===== src/rtl/riscv_mem_pkg.sv =====
// Shared definitions for the data-memory responder: funct3 codes, FSM states and
// access-size decode.
package riscv_mem_pkg;

  localparam logic [2:0] F3_B  = 3'b000;
  localparam logic [2:0] F3_H  = 3'b001;
  localparam logic [2:0] F3_W  = 3'b010;
  localparam logic [2:0] F3_BU = 3'b100;
  localparam logic [2:0] F3_HU = 3'b101;

  typedef enum logic [1:0] {
    IDLE,
    SECOND,
    RESP
  } state_e;

  // Access size in bytes; 0 marks an unsupported funct3 for the given direction.
  function automatic logic [2:0] size_of(input logic we, input logic [2:0] f3);
    case (f3)
      F3_B:    return 3'd1;
      F3_H:    return 3'd2;
      F3_W:    return 3'd4;
      F3_BU:   return we ? 3'd0 : 3'd1;
      F3_HU:   return we ? 3'd0 : 3'd2;
      default: return 3'd0;
    endcase
  endfunction

endpackage


===== src/rtl/dmem_responder_if.sv =====
// Request/response bus between the datapath (master) and the data-memory responder (slave).
interface dmem_responder_if #(
  parameter int unsigned WIDTH = 32,
  parameter int unsigned DADDR = 5
);
  logic             req_valid;
  logic             req_ready;
  logic             req_we;
  logic [2:0]       req_funct3;
  logic [DADDR+1:0] req_addr;
  logic [WIDTH-1:0] req_wdata;
  logic             rsp_valid;
  logic [WIDTH-1:0] rsp_rdata;
  logic             rsp_err;

  modport master (
    output req_valid, req_we, req_funct3, req_addr, req_wdata,
    input  req_ready, rsp_valid, rsp_rdata, rsp_err
  );

  modport slave (
    input  req_valid, req_we, req_funct3, req_addr, req_wdata,
    output req_ready, rsp_valid, rsp_rdata, rsp_err
  );
endinterface


===== src/rtl/dmem_lane_align.sv =====
// Byte-lane steering for a possibly word-crossing access: store enables/data over a
// two-word window and extracted, extended load data.
module dmem_lane_align
  import riscv_mem_pkg::*;
(
  input  logic [2:0]  funct3_i,
  input  logic        we_i,
  input  logic [1:0]  offset_i,
  input  logic [31:0] wdata_i,
  input  logic [31:0] lo_i,
  input  logic [31:0] hi_i,
  output logic [2:0]  size_o,
  output logic [7:0]  be_o,
  output logic [63:0] wdata_o,
  output logic [31:0] rdata_o
);

  logic [3:0]  mask;
  logic [31:0] wmask;
  logic [31:0] window;

  always_comb begin
    size_o = size_of(we_i, funct3_i);
    mask   = 4'b0000;
    wmask  = 32'h0;
    case (size_o)
      3'd1:    begin mask = 4'b0001; wmask = 32'h0000_00ff; end
      3'd2:    begin mask = 4'b0011; wmask = 32'h0000_ffff; end
      3'd4:    begin mask = 4'b1111; wmask = 32'hffff_ffff; end
      default: begin mask = 4'b0000; wmask = 32'h0; end
    endcase

    be_o    = {4'b0000, mask} << offset_i;
    wdata_o = {32'h0, wdata_i & wmask} << {offset_i, 3'b000};

    // Low 32 bits of the shifted window always hold the addressed bytes.
    window  = 32'({hi_i, lo_i} >> {offset_i, 3'b000});
    case (funct3_i)
      F3_B:    rdata_o = {{24{window[7]}}, window[7:0]};
      F3_H:    rdata_o = {{16{window[15]}}, window[15:0]};
      F3_W:    rdata_o = window;
      F3_BU:   rdata_o = {24'h0, window[7:0]};
      F3_HU:   rdata_o = {16'h0, window[15:0]};
      default: rdata_o = 32'h0;
    endcase
  end

endmodule


===== src/rtl/dmem_responder.sv =====
// Data-memory responder: owns the word array and serves byte/half/word loads and stores,
// splitting word-crossing accesses into two word accesses.
module dmem_responder
  import riscv_mem_pkg::*;
#(
  parameter int unsigned WIDTH = 32,
  parameter int unsigned DADDR = 5
) (
  input  logic           clk,
  input  logic           reset,
  dmem_responder_if.slave bus
);

  localparam int unsigned Depth = 2 ** DADDR;

  logic [WIDTH-1:0] mem_q [Depth];

  state_e           state_q, state_d;
  logic             we_q, err_q;
  logic [2:0]       f3_q;
  logic [1:0]       off_q;
  logic [DADDR-1:0] w_q;
  logic [31:0]      wdata_q, lo_q, hi_q;

  logic             idle, accept, err_now, split_now;
  logic [DADDR-1:0] w_now, w_next;
  logic             ln_we;
  logic [2:0]       ln_f3, ln_size;
  logic [1:0]       ln_off;
  logic [31:0]      ln_wdata, ln_rdata;
  logic [7:0]       ln_be;
  logic [63:0]      ln_wd;

  logic             mem_we;
  logic [DADDR-1:0] mem_idx;
  logic [3:0]       mem_be;
  logic [31:0]      mem_wd;

  assign idle   = (state_q == IDLE);
  assign accept = idle && bus.req_valid && !reset;
  assign w_now  = bus.req_addr[DADDR+1:2];
  assign w_next = w_q + {{(DADDR-1){1'b0}}, 1'b1};

  // Live request fields steer the lanes in IDLE, the latched ones afterwards.
  assign ln_we    = idle ? bus.req_we               : we_q;
  assign ln_f3    = idle ? bus.req_funct3           : f3_q;
  assign ln_off   = idle ? bus.req_addr[1:0]        : off_q;
  assign ln_wdata = idle ? bus.req_wdata            : wdata_q;

  dmem_lane_align u_lane_align (
    .funct3_i (ln_f3),
    .we_i     (ln_we),
    .offset_i (ln_off),
    .wdata_i  (ln_wdata),
    .lo_i     (lo_q),
    .hi_i     (hi_q),
    .size_o   (ln_size),
    .be_o     (ln_be),
    .wdata_o  (ln_wd),
    .rdata_o  (ln_rdata)
  );

  assign err_now   = (ln_size == 3'd0);
  assign split_now = !err_now && (({2'b00, ln_off} + {1'b0, ln_size}) > 4'd4);

  always_comb begin
    state_d = state_q;
    unique case (state_q)
      IDLE:    if (bus.req_valid) state_d = split_now ? SECOND : RESP;
      SECOND:  state_d = RESP;
      RESP:    state_d = IDLE;
      default: state_d = IDLE;
    endcase
  end

  always_comb begin
    mem_we  = 1'b0;
    mem_idx = w_now;
    mem_be  = 4'b0000;
    mem_wd  = 32'h0;
    if (accept && bus.req_we && !err_now) begin
      mem_we  = 1'b1;
      mem_idx = w_now;
      mem_be  = ln_be[3:0];
      mem_wd  = ln_wd[31:0];
    end else if ((state_q == SECOND) && we_q && !reset) begin
      mem_we  = 1'b1;
      mem_idx = w_next;
      mem_be  = ln_be[7:4];
      mem_wd  = ln_wd[63:32];
    end
  end

  always_ff @(posedge clk) begin
    if (reset) begin
      state_q <= IDLE;
      we_q    <= 1'b0;
      err_q   <= 1'b0;
      f3_q    <= 3'b000;
      off_q   <= 2'b00;
      w_q     <= '0;
      wdata_q <= 32'h0;
    end else begin
      state_q <= state_d;
      if (accept) begin
        we_q    <= bus.req_we;
        err_q   <= err_now;
        f3_q    <= bus.req_funct3;
        off_q   <= bus.req_addr[1:0];
        w_q     <= w_now;
        wdata_q <= bus.req_wdata;
      end
    end
  end

  // Storage and read-data registers are deliberately left out of reset.
  always_ff @(posedge clk) begin
    if (mem_we) begin
      for (int b = 0; b < 4; b++) begin
        if (mem_be[b]) mem_q[mem_idx][8*b +: 8] <= mem_wd[8*b +: 8];
      end
    end
    if (accept) lo_q <= mem_q[w_now];
    if (state_q == SECOND && !reset) hi_q <= mem_q[w_next];
  end

  assign bus.req_ready = idle && !reset;
  assign bus.rsp_valid = (state_q == RESP) && !reset;
  assign bus.rsp_err   = bus.rsp_valid && err_q;
  assign bus.rsp_rdata = (bus.rsp_valid && !we_q && !err_q) ? ln_rdata : 32'h0;

endmodule


===== src/flat_wrapper.sv =====
// flat-port wrapper written by rule: the top's interface ports become plain ports
module dmem_responder_flat import riscv_mem_pkg::*;
#(
  parameter int unsigned WIDTH = 32,
  parameter int unsigned DADDR = 5
)
  (clk, reset, bus_req_valid, bus_req_we, bus_req_funct3, bus_req_addr, bus_req_wdata, bus_req_ready, bus_rsp_valid, bus_rsp_rdata, bus_rsp_err);
  dmem_responder_if #(.WIDTH(WIDTH), .DADDR(DADDR)) bus_i ();
  input  logic clk;
  input  logic reset;
  input wire logic [$bits(bus_i.req_valid)-1:0] bus_req_valid;
  input wire logic [$bits(bus_i.req_we)-1:0] bus_req_we;
  input wire logic [$bits(bus_i.req_funct3)-1:0] bus_req_funct3;
  input wire logic [$bits(bus_i.req_addr)-1:0] bus_req_addr;
  input wire logic [$bits(bus_i.req_wdata)-1:0] bus_req_wdata;
  output wire logic [$bits(bus_i.req_ready)-1:0] bus_req_ready;
  output wire logic [$bits(bus_i.rsp_valid)-1:0] bus_rsp_valid;
  output wire logic [$bits(bus_i.rsp_rdata)-1:0] bus_rsp_rdata;
  output wire logic [$bits(bus_i.rsp_err)-1:0] bus_rsp_err;
  assign bus_i.req_valid = bus_req_valid;
  assign bus_i.req_we = bus_req_we;
  assign bus_i.req_funct3 = bus_req_funct3;
  assign bus_i.req_addr = bus_req_addr;
  assign bus_i.req_wdata = bus_req_wdata;
  assign bus_req_ready = bus_i.req_ready;
  assign bus_rsp_valid = bus_i.rsp_valid;
  assign bus_rsp_rdata = bus_i.rsp_rdata;
  assign bus_rsp_err = bus_i.rsp_err;
  dmem_responder #(.WIDTH(WIDTH), .DADDR(DADDR)) u_core (.clk(clk), .reset(reset), .bus(bus_i));
endmodule

===== config.mk =====
export PLATFORM = asap7
export DESIGN_NAME = dmem_responder_flat
export DESIGN_NICKNAME = d
export VERILOG_FILES = /design/src/rtl/riscv_mem_pkg.sv /design/src/rtl/dmem_responder_if.sv /design/src/rtl/dmem_lane_align.sv /design/src/rtl/dmem_responder.sv /design/src/flat_wrapper.sv
export SDC_FILE = /design/constraint.sdc
export NUM_CORES = 2
export LEC_CHECK = 0
export BUFFER_PORTS_ARGS = -buffer_cell BUFx2_ASAP7_75t_R
export CAP_MARGIN = 20
export CORE_UTILIZATION = 25
export CORNER = BC
export DETAILED_ROUTE_END_ITERATION = 12
export HOLD_SLACK_MARGIN = 6.0
export MAX_ROUTING_LAYER = M5
export PLACE_DENSITY = 0.41
export SYNTH_ARGS = -nofsm -noshare
export SYNTH_HDL_FRONTEND = slang
export SYNTH_HIERARCHICAL = 1
export SYNTH_MINIMUM_KEEP_SIZE = 0
export SYNTH_SLANG_ARGS = --single-unit

===== constraint.sdc =====
# times in ps, capacitances in fF
create_clock -name clk -period 620 [get_ports clk]
set_input_delay 93 -clock clk [delete_from_list [all_inputs] [get_ports clk]]
set_output_delay 93 -clock clk [all_outputs]
set_load 3 [all_outputs]

===== asap7_excerpts/config.mk =====
# From asap7/config.mk (excerpt)
# A value set with ?= is a default, which the design's own settings replace.
export DONT_USE_CELLS          = *x1p*_ASAP7* *xp*_ASAP7*
export DONT_USE_CELLS          += SDF* ICG*
export PLACE_DENSITY ?= 0.60
export MIN_ROUTING_LAYER       ?= M2
export MIN_CLK_ROUTING_LAYER   ?= M4
export MAX_ROUTING_LAYER       ?= M7

===== asap7_excerpts/tech.lef =====
# From asap7/lef/asap7_tech_1x_201209.lef (excerpt)
LAYER M1
  TYPE ROUTING ;
  DIRECTION VERTICAL ;
  PITCH 0.036 ;
  WIDTH 0.018 ;
END M1
LAYER M2
  TYPE ROUTING ;
  DIRECTION HORIZONTAL ;
  WIDTH 0.018 ;
  PITCH 0.045 0.036 ;
END M2
LAYER M3
  TYPE ROUTING ;
  DIRECTION VERTICAL ;
  PITCH 0.036 ;
  WIDTH 0.018 ;
END M3
LAYER M4
  TYPE ROUTING ;
  DIRECTION HORIZONTAL ;
  PITCH 0.048 ;
  WIDTH 0.024 ;
END M4
LAYER M5
  TYPE ROUTING ;
  DIRECTION VERTICAL ;
  PITCH 0.048 ;
  WIDTH 0.024 ;
END M5
LAYER M6
  TYPE ROUTING ;
  DIRECTION HORIZONTAL ;
  PITCH 0.064 ;
  WIDTH 0.032 ;
END M6
LAYER M7
  TYPE ROUTING ;
  DIRECTION VERTICAL ;
  PITCH 0.064 ;
  WIDTH 0.032 ;
  TYPE ROUTING ;
  DIRECTION VERTICAL ;
END M7
# From asap7/lef/asap7sc7p5t_28_R_1x_220121a.lef (excerpt)
SITE asap7sc7p5t
  CLASS CORE ;
  SIZE 0.054 BY 0.270 ;
END asap7sc7p5t

===== asap7_excerpts/setRC.tcl =====
# From asap7/setRC.tcl (excerpt)
# kohm/um and fF/um, for estimates until the routed wires are extracted.
set_layer_rc -layer M2 -resistance 4.62311E-02 -capacitance 1.84542E-01
set_layer_rc -layer M3 -resistance 3.63251E-02 -capacitance 1.53955E-01
set_layer_rc -layer M4 -resistance 2.03083E-02 -capacitance 1.89434E-01
set_layer_rc -layer M5 -resistance 1.93005E-02 -capacitance 1.71593E-01
set_layer_rc -layer M6 -resistance 1.18619E-02 -capacitance 1.76146E-01
set_layer_rc -layer M7 -resistance 1.25311E-02 -capacitance 1.47030E-01
set_wire_rc -signal -resistance 3.23151E-02 -capacitance 1.73323E-01
set_wire_rc -clock -resistance 5.13971E-02 -capacitance 1.44549E-01

===== asap7_excerpts/cells.lib =====
/* An excerpt, not the whole library; the values are those that the flow read. Cells: for some kinds
   of gate, the type with the most total area after synthesis. Some cells of the worst setup path
   after layout are included. Delay tables are given for some arcs of that path. Units and nominal
   conditions, the same in each file, are given once. Everything else is left out. */
/* asap7/lib/NLDM/asap7sc7p5t_INVBUF_RVT_FF_nldm_220122.lib.gz */
library (asap7sc7p5t_INVBUF_RVT_FF_nldm_211120) {
  delay_model : table_lookup;
  capacitive_load_unit (1,ff);
  leakage_power_unit : "1pW";
  time_unit : "1ps";
  voltage_unit : "1V";
  input_threshold_pct_fall : 50;
  input_threshold_pct_rise : 50;
  nom_temperature : 0;
  nom_voltage : 0.77;
  output_threshold_pct_fall : 50;
  output_threshold_pct_rise : 50;
  slew_lower_threshold_pct_fall : 10;
  slew_lower_threshold_pct_rise : 10;
  slew_upper_threshold_pct_fall : 90;
  slew_upper_threshold_pct_rise : 90;
  operating_conditions (PVT_0P77V_0C) {
    process : 1;
    temperature : 0;
    voltage : 0.77;
  }
  cell (BUFx2_ASAP7_75t_R) {
    area : 0.0729;
    leakage_power () {
      value : 86.9786;
    }
    pin (Y) {
      direction : output;
      function : "A";
    }
    pin (A) {
      direction : input;
      capacitance : 0.577042;
    }
  }
}
/* asap7/lib/NLDM/asap7sc7p5t_OA_RVT_FF_nldm_211120.lib.gz */
library (asap7sc7p5t_OA_RVT_FF_nldm_211120) {
  cell (OA21x2_ASAP7_75t_R) {
    area : 0.10206;
    leakage_power () {
      value : 118.393;
    }
    pin (Y) {
      direction : output;
      function : "(A1 * B) + (A2 * B)";
    }
    pin (A1) {
      direction : input;
      capacitance : 0.618357;
    }
    pin (A2) {
      direction : input;
      capacitance : 0.64849;
    }
    pin (B) {
      direction : input;
      capacitance : 0.636321;
    }
  }
}
/* asap7/lib/NLDM/asap7sc7p5t_SIMPLE_RVT_FF_nldm_211120.lib.gz */
library (asap7sc7p5t_SIMPLE_RVT_FF_nldm_250407) {
  lu_table_template (delay_template_7x7) {
    variable_1 : input_net_transition;
    variable_2 : total_output_net_capacitance;
  }
  cell (AND5x1_ASAP7_75t_R) {
    area : 0.11664;
    pin (Y) {
      direction : output;
      function : "(A * B * C * D * E)";
      timing () {
        related_pin : "E";
        timing_sense : positive_unate;
        timing_type : combinational;
        cell_fall (delay_template_7x7) {
          index_1 ("5, 10, 20, 40, 80, 160, 320");
          index_2 ("5.76, 11.52, 23.04, 46.08, 92.16, 184.32, 368.64");
          values ( \
            "28.9746, 42.4572, 69.1685, 122.426, 228.866, 441.627, 867.31", \
            "30.6769, 44.174, 70.8789, 124.141, 230.58, 443.361, 869.023", \
            "34.0795, 47.5632, 74.2915, 127.564, 234.02, 446.781, 872.224", \
            "39.9215, 53.4149, 80.1394, 133.422, 239.832, 452.615, 878.234", \
            "48.3231, 61.8592, 88.6008, 141.857, 248.277, 461.134, 886.497", \
            "60.338, 73.8192, 100.591, 153.924, 260.343, 473.23, 898.715", \
            "77.9633, 91.5107, 118.235, 171.527, 278.086, 490.85, 916.473" \
          );
        }
      }
    }
    pin (A) {
      direction : input;
      capacitance : 0.565781;
    }
    pin (B) {
      direction : input;
      capacitance : 0.521039;
    }
    pin (C) {
      direction : input;
      capacitance : 0.519626;
    }
    pin (D) {
      direction : input;
      capacitance : 0.519304;
    }
    pin (E) {
      direction : input;
      capacitance : 0.560405;
    }
  }
  cell (NAND2x1_ASAP7_75t_R) {
    area : 0.08748;
    cell_leakage_power : 73.0228;
    leakage_power () {
      value : 73.0228;
    }
    pin (Y) {
      direction : output;
      function : "(!A) + (!B)";
    }
    pin (A) {
      direction : input;
      capacitance : 1.07898;
    }
    pin (B) {
      direction : input;
      capacitance : 1.08055;
    }
  }
  cell (OR3x1_ASAP7_75t_R) {
    area : 0.08748;
    pin (Y) {
      direction : output;
      function : "(A) + (B) + (C)";
      timing () {
        related_pin : "C";
        timing_sense : positive_unate;
        timing_type : combinational;
        cell_fall (delay_template_7x7) {
          index_1 ("5, 10, 20, 40, 80, 160, 320");
          index_2 ("0.72, 1.44, 2.88, 5.76, 11.52, 23.04, 46.08");
          values ( \
            "19.7481, 22.3152, 26.5745, 33.9556, 47.627, 74.3527, 127.546", \
            "20.6325, 23.1986, 27.4568, 34.8433, 48.5186, 75.2448, 128.466", \
            "22.3352, 24.8895, 29.1497, 36.5426, 50.231, 76.9363, 130.167", \
            "24.8863, 27.5249, 31.9081, 39.4055, 53.1461, 79.8719, 133.097", \
            "28.8688, 31.6153, 36.1276, 43.787, 57.6517, 84.5071, 137.781", \
            "35.5537, 38.5003, 43.2339, 51.0964, 65.1403, 92.0723, 145.468", \
            "46.9844, 50.262, 55.4162, 63.687, 78.1133, 105.19, 158.615" \
          );
        }
      }
    }
    pin (A) {
      direction : input;
      capacitance : 0.653695;
    }
    pin (B) {
      direction : input;
      capacitance : 0.613187;
    }
    pin (C) {
      direction : input;
      capacitance : 0.646268;
    }
  }
}
/* asap7/lib/NLDM/asap7sc7p5t_SEQ_RVT_FF_nldm_220123.lib */
library (asap7sc7p5t_SEQ_RVT_FF_nldm_220123) {
  cell (DFFHQNx1_ASAP7_75t_R) {
    area : 0.2916;
    leakage_power () {
      value : 150.698;
    }
    pin (QN) {
      direction : output;
      function : "IQN";
    }
    pin (CLK) {
      direction : input;
      capacitance : 0.52201;
    }
    pin (D) {
      direction : input;
      capacitance : 0.62135;
    }
    ff (IQN,IQNN) {
      clocked_on : "CLK";
      next_state : "!D";
    }
  }
}

## After elaboration in Yosys (flattened, before gate mapping)

Memory sizes are Yosys's and may differ from the RTL's. A register that Yosys moved wholly into a read port is not among the register bits.
Cells that the tools add are included.

| storage, ports and cells | value |
|---|---|
| bits in registers | 46 |
| RAM bits | 1024 |
| memories | 1 |

| operators by class | value |
|---|---|
| add/subtract/negate cells | 2 |
| multiplexer cells | 34 |
| bitwise operators | 1 |
| equality and inequality tests | 10 |
| $lt $le $gt $ge | 1 |
| shift operators | 3 |
| reductions and logical operators | 20 |

Memories:

| memory | depth | width | read ports | clocked after memory_dff | wr ports | line | text |
|---|---|---|---|---|---|---|---|
| u_core.mem_q | 32 | 32 | 2 | 2 | 1 | dmem_responder.sv:16 | `logic [WIDTH-1:0] mem_q [Depth];` |

Operators by type and width:

| operator | number |
|---|---|
| one-hot mux 32 bit (5 select lines) | 1 |
| two-way mux 32 bit | 4 |
| one-hot mux 32 bit (3 select lines) | 1 |
| left shift 32 x 5 -> 64 bit | 1 |
| >> shifter 64 x 5 -> 32 bit | 1 |
| AND 32 bit | 1 |
| two-way mux 1 bit | 16 |
| one-hot mux 3 bit (5 select lines) | 1 |
| logical AND 1 bit | 13 |
| one-hot mux 4 bit (3 select lines) | 1 |
| two-way mux 5 bit | 2 |
| == test 3 bit, second input constant | 3 |
| two-way mux 2 bit | 4 |
| two-way mux 4 bit | 2 |
| left shift 4 x 2 -> 8 bit | 1 |
| == test 3 x 1 -> 1 bit, second input constant | 2 |
| == test 3 x 2 -> 1 bit, second input constant | 2 |
| logical NOT 3 bit | 2 |
| adder 5 x 1 -> 5 bit, second input constant | 1 |
| adder 2 x 3 -> 4 bit | 1 |
| > comparator 4 x 3 -> 1 bit, second input constant | 1 |
| logical NOT 1 bit | 4 |
| one-hot mux 2 bit (2 select lines) | 1 |
| two-way mux 3 bit | 1 |
| 4 further kinds | 4 |

## Logic depth before layout (Yosys ltp)

| depth | value |
|---|---|
| depth in word-level cells | 12 |
| gate-level depth with buffers | 20 |
| mapped depth without buffers | 12 |

## Hierarchy

Netlist, hierarchy kept.

By module, submodules not included:

| module | area an instance (µm²) | cells each | seq. area each (µm²) | times used |
|---|---|---|---|---|
| dmem_responder | 949.770 | 7844 | 330.674 | 1 |
| dmem_lane_align | 36.275 | 389 | 0.000 | 1 |

## Least setup slack after synthesis

No wires, ideal clock.

| timing | value |
|---|---|
| path type | register to register |
| start | register u_core.state_q[0] |
| end | memory u_core.mem_q[31][21] |
| setup time | 15.1 ps |
| cell stages (with the launch flop) | 21 |
| data required time | 604.9 ps |
| setup slack | 167.2 ps |
| clock period less this slack | 452.8 ps |
| arrival | 437.7 ps |
| cells stage by stage | DFFHQNx1 > BUFx3 > NAND2x1 > BUFx2 > BUFx2 > NAND2x1 > OA21x2 > BUFx6f > NOR2x2 > NAND2x2 > INVx3 > BUFx2 > OR3x1 > AND5x1 > AOI22x1 > BUFx2 > AO221x1 > BUFx2 > BUFx2 > NAND2x1 > OA21x2 |

| between the ends | value |
|---|---|
| word-level cells in the longest chain between the ends | 12 |
| elaborated cells on any way between the ends | 41 |

RTL lines:

| element | line | text |
|---|---|---|
| from (decl) | dmem_responder.sv:18 | `state_e state_q, state_d;` |
| from (signal assigned) | dmem_responder.sv:104 | `state_q <= state_d;` |
| logical NOT 2 bit * | dmem_responder.sv:39 | `assign idle = (state_q == IDLE);` |
| two-way mux 3 bit * | dmem_responder.sv:46 | `assign ln_f3 = idle ? bus.req_funct3 : f3_q;` |
| via u_core.ln_f3[0] | dmem_responder.sv:28 | `logic [2:0] ln_f3, ln_size;` |
| == test 3 bit (tied with other cells) | riscv_mem_pkg.sv:19 | `case (f3)` |
| one-hot mux 3 bit (5 select lines) * | riscv_mem_pkg.sv:19 |  |
| via u_core.ln_size[2] | dmem_responder.sv:28 |  |
| branches (longest 8 deep; another with left shift 32 x 5 -> 64 bit) | n/a |  |
| to (decl) | dmem_responder.sv:16 |  |

Mark *: on every way through the listed nets, which the timed path passes.

## Final worst setup path

| timing | value |
|---|---|
| start | register u_core.state_q[0] |
| end | memory u_core.mem_q[31][14] |

The elaborated chain is that of the path after synthesis.

## Cells and area after synthesis, for the excerpt's cell types

Instances and area:

| cell type | number | total area (µm²) |
|---|---|---|
| DFFHQNx1 | 1134 | 330.674 |
| NAND2x1 | 2035 | 178.022 |
| OA21x2 | 1211 | 123.595 |
| BUFx2 | 713 | 51.978 |
| OR3x1 | 206 | 18.021 |
| AND5x1 | 3 | 0.350 |
| other types (37) | 2931 | 283.406 |
| all cells | 8233 | 986.045 |

## Slew, load and delay along the final worst setup path

Extracted parasitics: loads include the wires, and delays are computed at the effective capacitance, not at the whole load.

| start of the path | value |
|---|---|
| path type | register to register |
| launch clock arrival | 85.5 ps |

Arcs:

| cell type | pins | edge in and out | input wire delay (ps) | input transition (ps) | load (fF) | cell delay (ps) | arrival at the output (ps) |
|---|---|---|---|---|---|---|---|
| DFFHQNx1 | CLK to QN | rise to rise | 0.0 | 14.5 | 9.97 | 65.6 | 151.2 |
| NAND2x2 | B to Y | rise to fall | 0.6 | 68.7 | 12.06 | 29.1 | 180.9 |
| NAND2x1 | B to Y | fall to rise | 4.6 | 47.8 | 0.72 | 14.3 | 199.8 |
| OA21x2 | B to Y | rise to rise | 0.1 | 15.5 | 10.67 | 31.1 | 230.9 |
| NOR2x2 | B to Y | rise to fall | 1.7 | 38.5 | 8.01 | 22.7 | 255.3 |
| NAND2x2 | B to Y | fall to rise | 0.8 | 30.2 | 20.47 | 35.7 | 291.8 |
| INVx3 | A to Y | rise to fall | 0.8 | 76.3 | 26.89 | 40.9 | 333.4 |
| OR3x1 | C to Y | fall to fall | 4.1 | 67.0 | 2.20 | 32.5 | 370.0 |
| AND5x1 | E to Y | fall to fall | 0.3 | 17.3 | 16.60 | 56.7 | 426.9 |
| AOI22x1 | B1 to Y | fall to rise | 2.8 | 91.0 | 31.36 | 98.3 | 528.0 |
| AO221x1 | C to Y | rise to rise | 23.9 | 224.9 | 17.44 | 77.7 | 629.6 |
| OA21x2 | A2 to Y | rise to rise | 10.9 | 120.5 | 0.88 | 30.0 | 670.5 |

| at the end point | value |
|---|---|
| arrival | 670.5 ps |
| data required time | 692.0 ps |
| setup slack | 21.4 ps |

==> results.py <==
metrics = {
    "route": {
        "route.vias.total": 72468,
        "drcViolationCount": 0,
        "ant_nets": 0,
        "routed_wl_um": 31660,
        "drtIter0Drc": 2012,
        "post_drt_wl_per_cell_um": 3.921,
        "drt_pass1_iterations": 5,
        "via_per_inst": 8.975,
    },
    "critical_path": {
        "r2r_slack_ps": 21,
        "path_cells": "NAND2x2, NAND2x1, OA21x2, NOR2x2, NAND2x2, INVx3, OR3x1, AND5x1, AOI22x1, AO221x1, OA21x2",
        "critPathSlowestCell": "AOI22x1",
        "path_class": "reg -> reg",
        "cp-startpoint": "u_core/state_q[0]",
        "r2r-start": "u_core/state_q[0]",
        "critPathBufInv": 1,
        "cp-end-kind": "register",
        "critPathTopFamily": "compound AO/OA/AOI/OAI gates",
        "max_stage_delay_ps": 98,
        "crit_arrival_ps": 671,
        "crit_fanout": 37,
        "crit_required_ps": 692,
        "crit_path_start_kind": "register",
    },
    "pwr": {
        "p_clk_frac": 0.348,
        "p_sw_frac": 0.2874,
        "internal_power_mw": 5.775,
        "p_sw_mw": 2.329,
        "p_per_area_mw_per_mm2": 8403,
        "power.share.sequential": 0.413,
        "finalPower_mw": 8.105,
        "vdd.ir_drop.worst_mv": 3.685,
        "power_frac_comb": 0.239,
        "p_leak_nw": 684.5,
    },
    "global_routing": {
        "track_usage": 0.1167,
        "grt_pass1_wl_um": 43070,
        "grt_max_degree": 115,
        "grt_pass1_vias": 60220,
        "grt_remaining_overflow": 0,
    },
    "placement": {
        "dpl.hpwl_um": 20180,
        "place_inst": 7898,
        "place_ws_ps": 47.08,
        "port_buffers": 80,
        "gp_congestion": 0.6257,
        "place_area_sq_um": 921.7,
    },
    "sta": {
        "grt_setup_unrepaired": "false",
        "relSlewSlack": -0.02964,
        "period_needed_ps": 598.6,
        "period_share": 0.9654,
        "finalWorstSetupSlack_ps": 21.43,
        "maxSlewViolCount": 12,
        "hold_violations": 0,
        "finalSetupViolCount": 0,
        "fmax_mhz": 1671,
        "finalClockSkew_ps": 10.00,
        "setup_tns_ps": 0,
        "whs_ps": 34.59,
        "tightest_slew_ps": 329.5,
    },
    "clocking": {
        "numCtsBuffers": 66,
        "cts_post_setup_buffers_inserted": 0,
        "max-clock-path-buffers": 3,
        "root_buffer": "BUFx16f",
        "cts_tree": "done",
        "clk_latency_ps": 87,
        "cts.clk_slew.worst_paths_ps": 14,
        "htreeDepth": 3,
        "cts.sinks": 1126,
    },
    "layout": {
        "design_area_sq_um": 964.4,
        "final_cells": 8074,
        "drive_gt1_frac": 0.3653,
        "antenna_cells": 0,
        "final_core_util": 0.2561,
        "layout.nets": 7385,
        "area_growth_pct": 1.901,
        "fillCellCount": 16281,
    },
    "floorplan": {
        "die_h_um": 63.53,
        "row_count": 227,
        "initial_utilization": 0.2513,
        "dieArea_sq_mm": 0.004036,
        "coreArea_sq_mm": 0.003766,
        "chipWidth_um": 63.53,
        "ioPinCount": 81,
    },
    "logic_synthesis": {
        "syn_area_sq_um": 946.4,
        "synth_area_per_cell_sq_um": 0.1207,
        "yosysWarnings": 34,
        "postSynthCellCount": 7843,
    },
    "run": {
        "cap_violations": 0,
    },
    "hold_path": {
        "hp-class": "in -> reg",
        "hp-start": "bus_req_wdata[1]",
    },
    "outcome": {
        "failed_checks": "slew limit",
        "outcome": "finished with violations",
    },
}
layout make-up:
class / instances / area (sq um) / area share
Clock buffer: 103 / 35.37 / 0.03668
Clock inverter: 17 / 2.712 / 0.002812
Inverter: 673 / 29.60 / 0.03069
Multi-Input combinational cell: 5207 / 524.9 / 0.5442
Sequential cell: 1126 / 328.4 / 0.3405
Tap cell: 683 / 19.92 / 0.02065
Tie cell: 9 / 0.3937 / 0.0004082
Timing Repair Buffer: 256 / 23.18 / 0.02404
sequential cells by signal, summed over array words and instances, names as in the netlist:
| name | flops |
|---|---|
| u_core/w_q | 5 |
| u_core/lo_q | 32 |
| u_core/mem_q | 1024 |
| u_core/wdata_q | 32 |
| u_core/err_q | 1 |
| u_core/f3_q | 3 |
| u_core/off_q | 2 |
| u_core/we_q | 1 |
| u_core/hi_q | 24 |
| u_core/state_q | 2 |
per-layer routing:
layer	part of all wire	global-route usage	vias up	routed length, um
M1	-	-	25885	-
M7	0	-	-	0
M6	0	-	0	0
M4	0.072	0.01978	405	2280
M5	0.025	0.01511	0	786
M3	0.48	0.1818	3916	15110
M2	0.43	0.2186	42262	13480
power groups by stage:
stage | clock [mW] | sequential, mW | combinational [mW]
floorplan | 0 | 3.40 | 1.66
global placement | 0 | 3.45 | 1.91
detailed placement | 0 | 3.45 | 1.91
CTS | 2.86 | 3.35 | 1.93
global route | 2.94 | 3.36 | 2.01
finish | 2.82 | 3.35 | 1.93
repair_timing:
action,in CTS,in global routing
hold buffers,54,0
endpoints found under the hold margin,39,0
endpoints found under the setup margin,24,0
resized for setup,5,0
path summary, 6_finish.rpt:
check | endpoint | cells past startpoint
worst min-delay path | u_core/wdata_q[1] | 3
worst max register to register | u_core/mem_q[31][14] | 11
worst max-delay path | u_core/mem_q[31][14] | 11
worst min register to register | u_core/hi_q[1] | 1
layout by cell type (no fill, tap or decap), types with 69 or more instances in the layout:
master,count
NAND2x1,1916
OA21x2,1204
DFFHQNx1,1124
OA211x2,853
INVx1,666
AO21x1,276
OR3x1,165
BUFx2,138
AO221x1,108
AO32x1,101
AND3x1,89
AND2x2,85
BUFx3,84
OA33x2,82
OR4x1,76
BUFx24,69
OAI21x1,69
worst reg2reg max path, stage by stage, from the launching register on:
cell,delay [ps]
DFFHQNx1,66
NAND2x2,30
NAND2x1,19
OA21x2,31
NOR2x2,24
NAND2x2,37
INVx3,42
OR3x1,37
AND5x1,57
AOI22x1,101
AO221x1,102
OA21x2,41
Note: power is estimated with default switching activity, not from simulation.
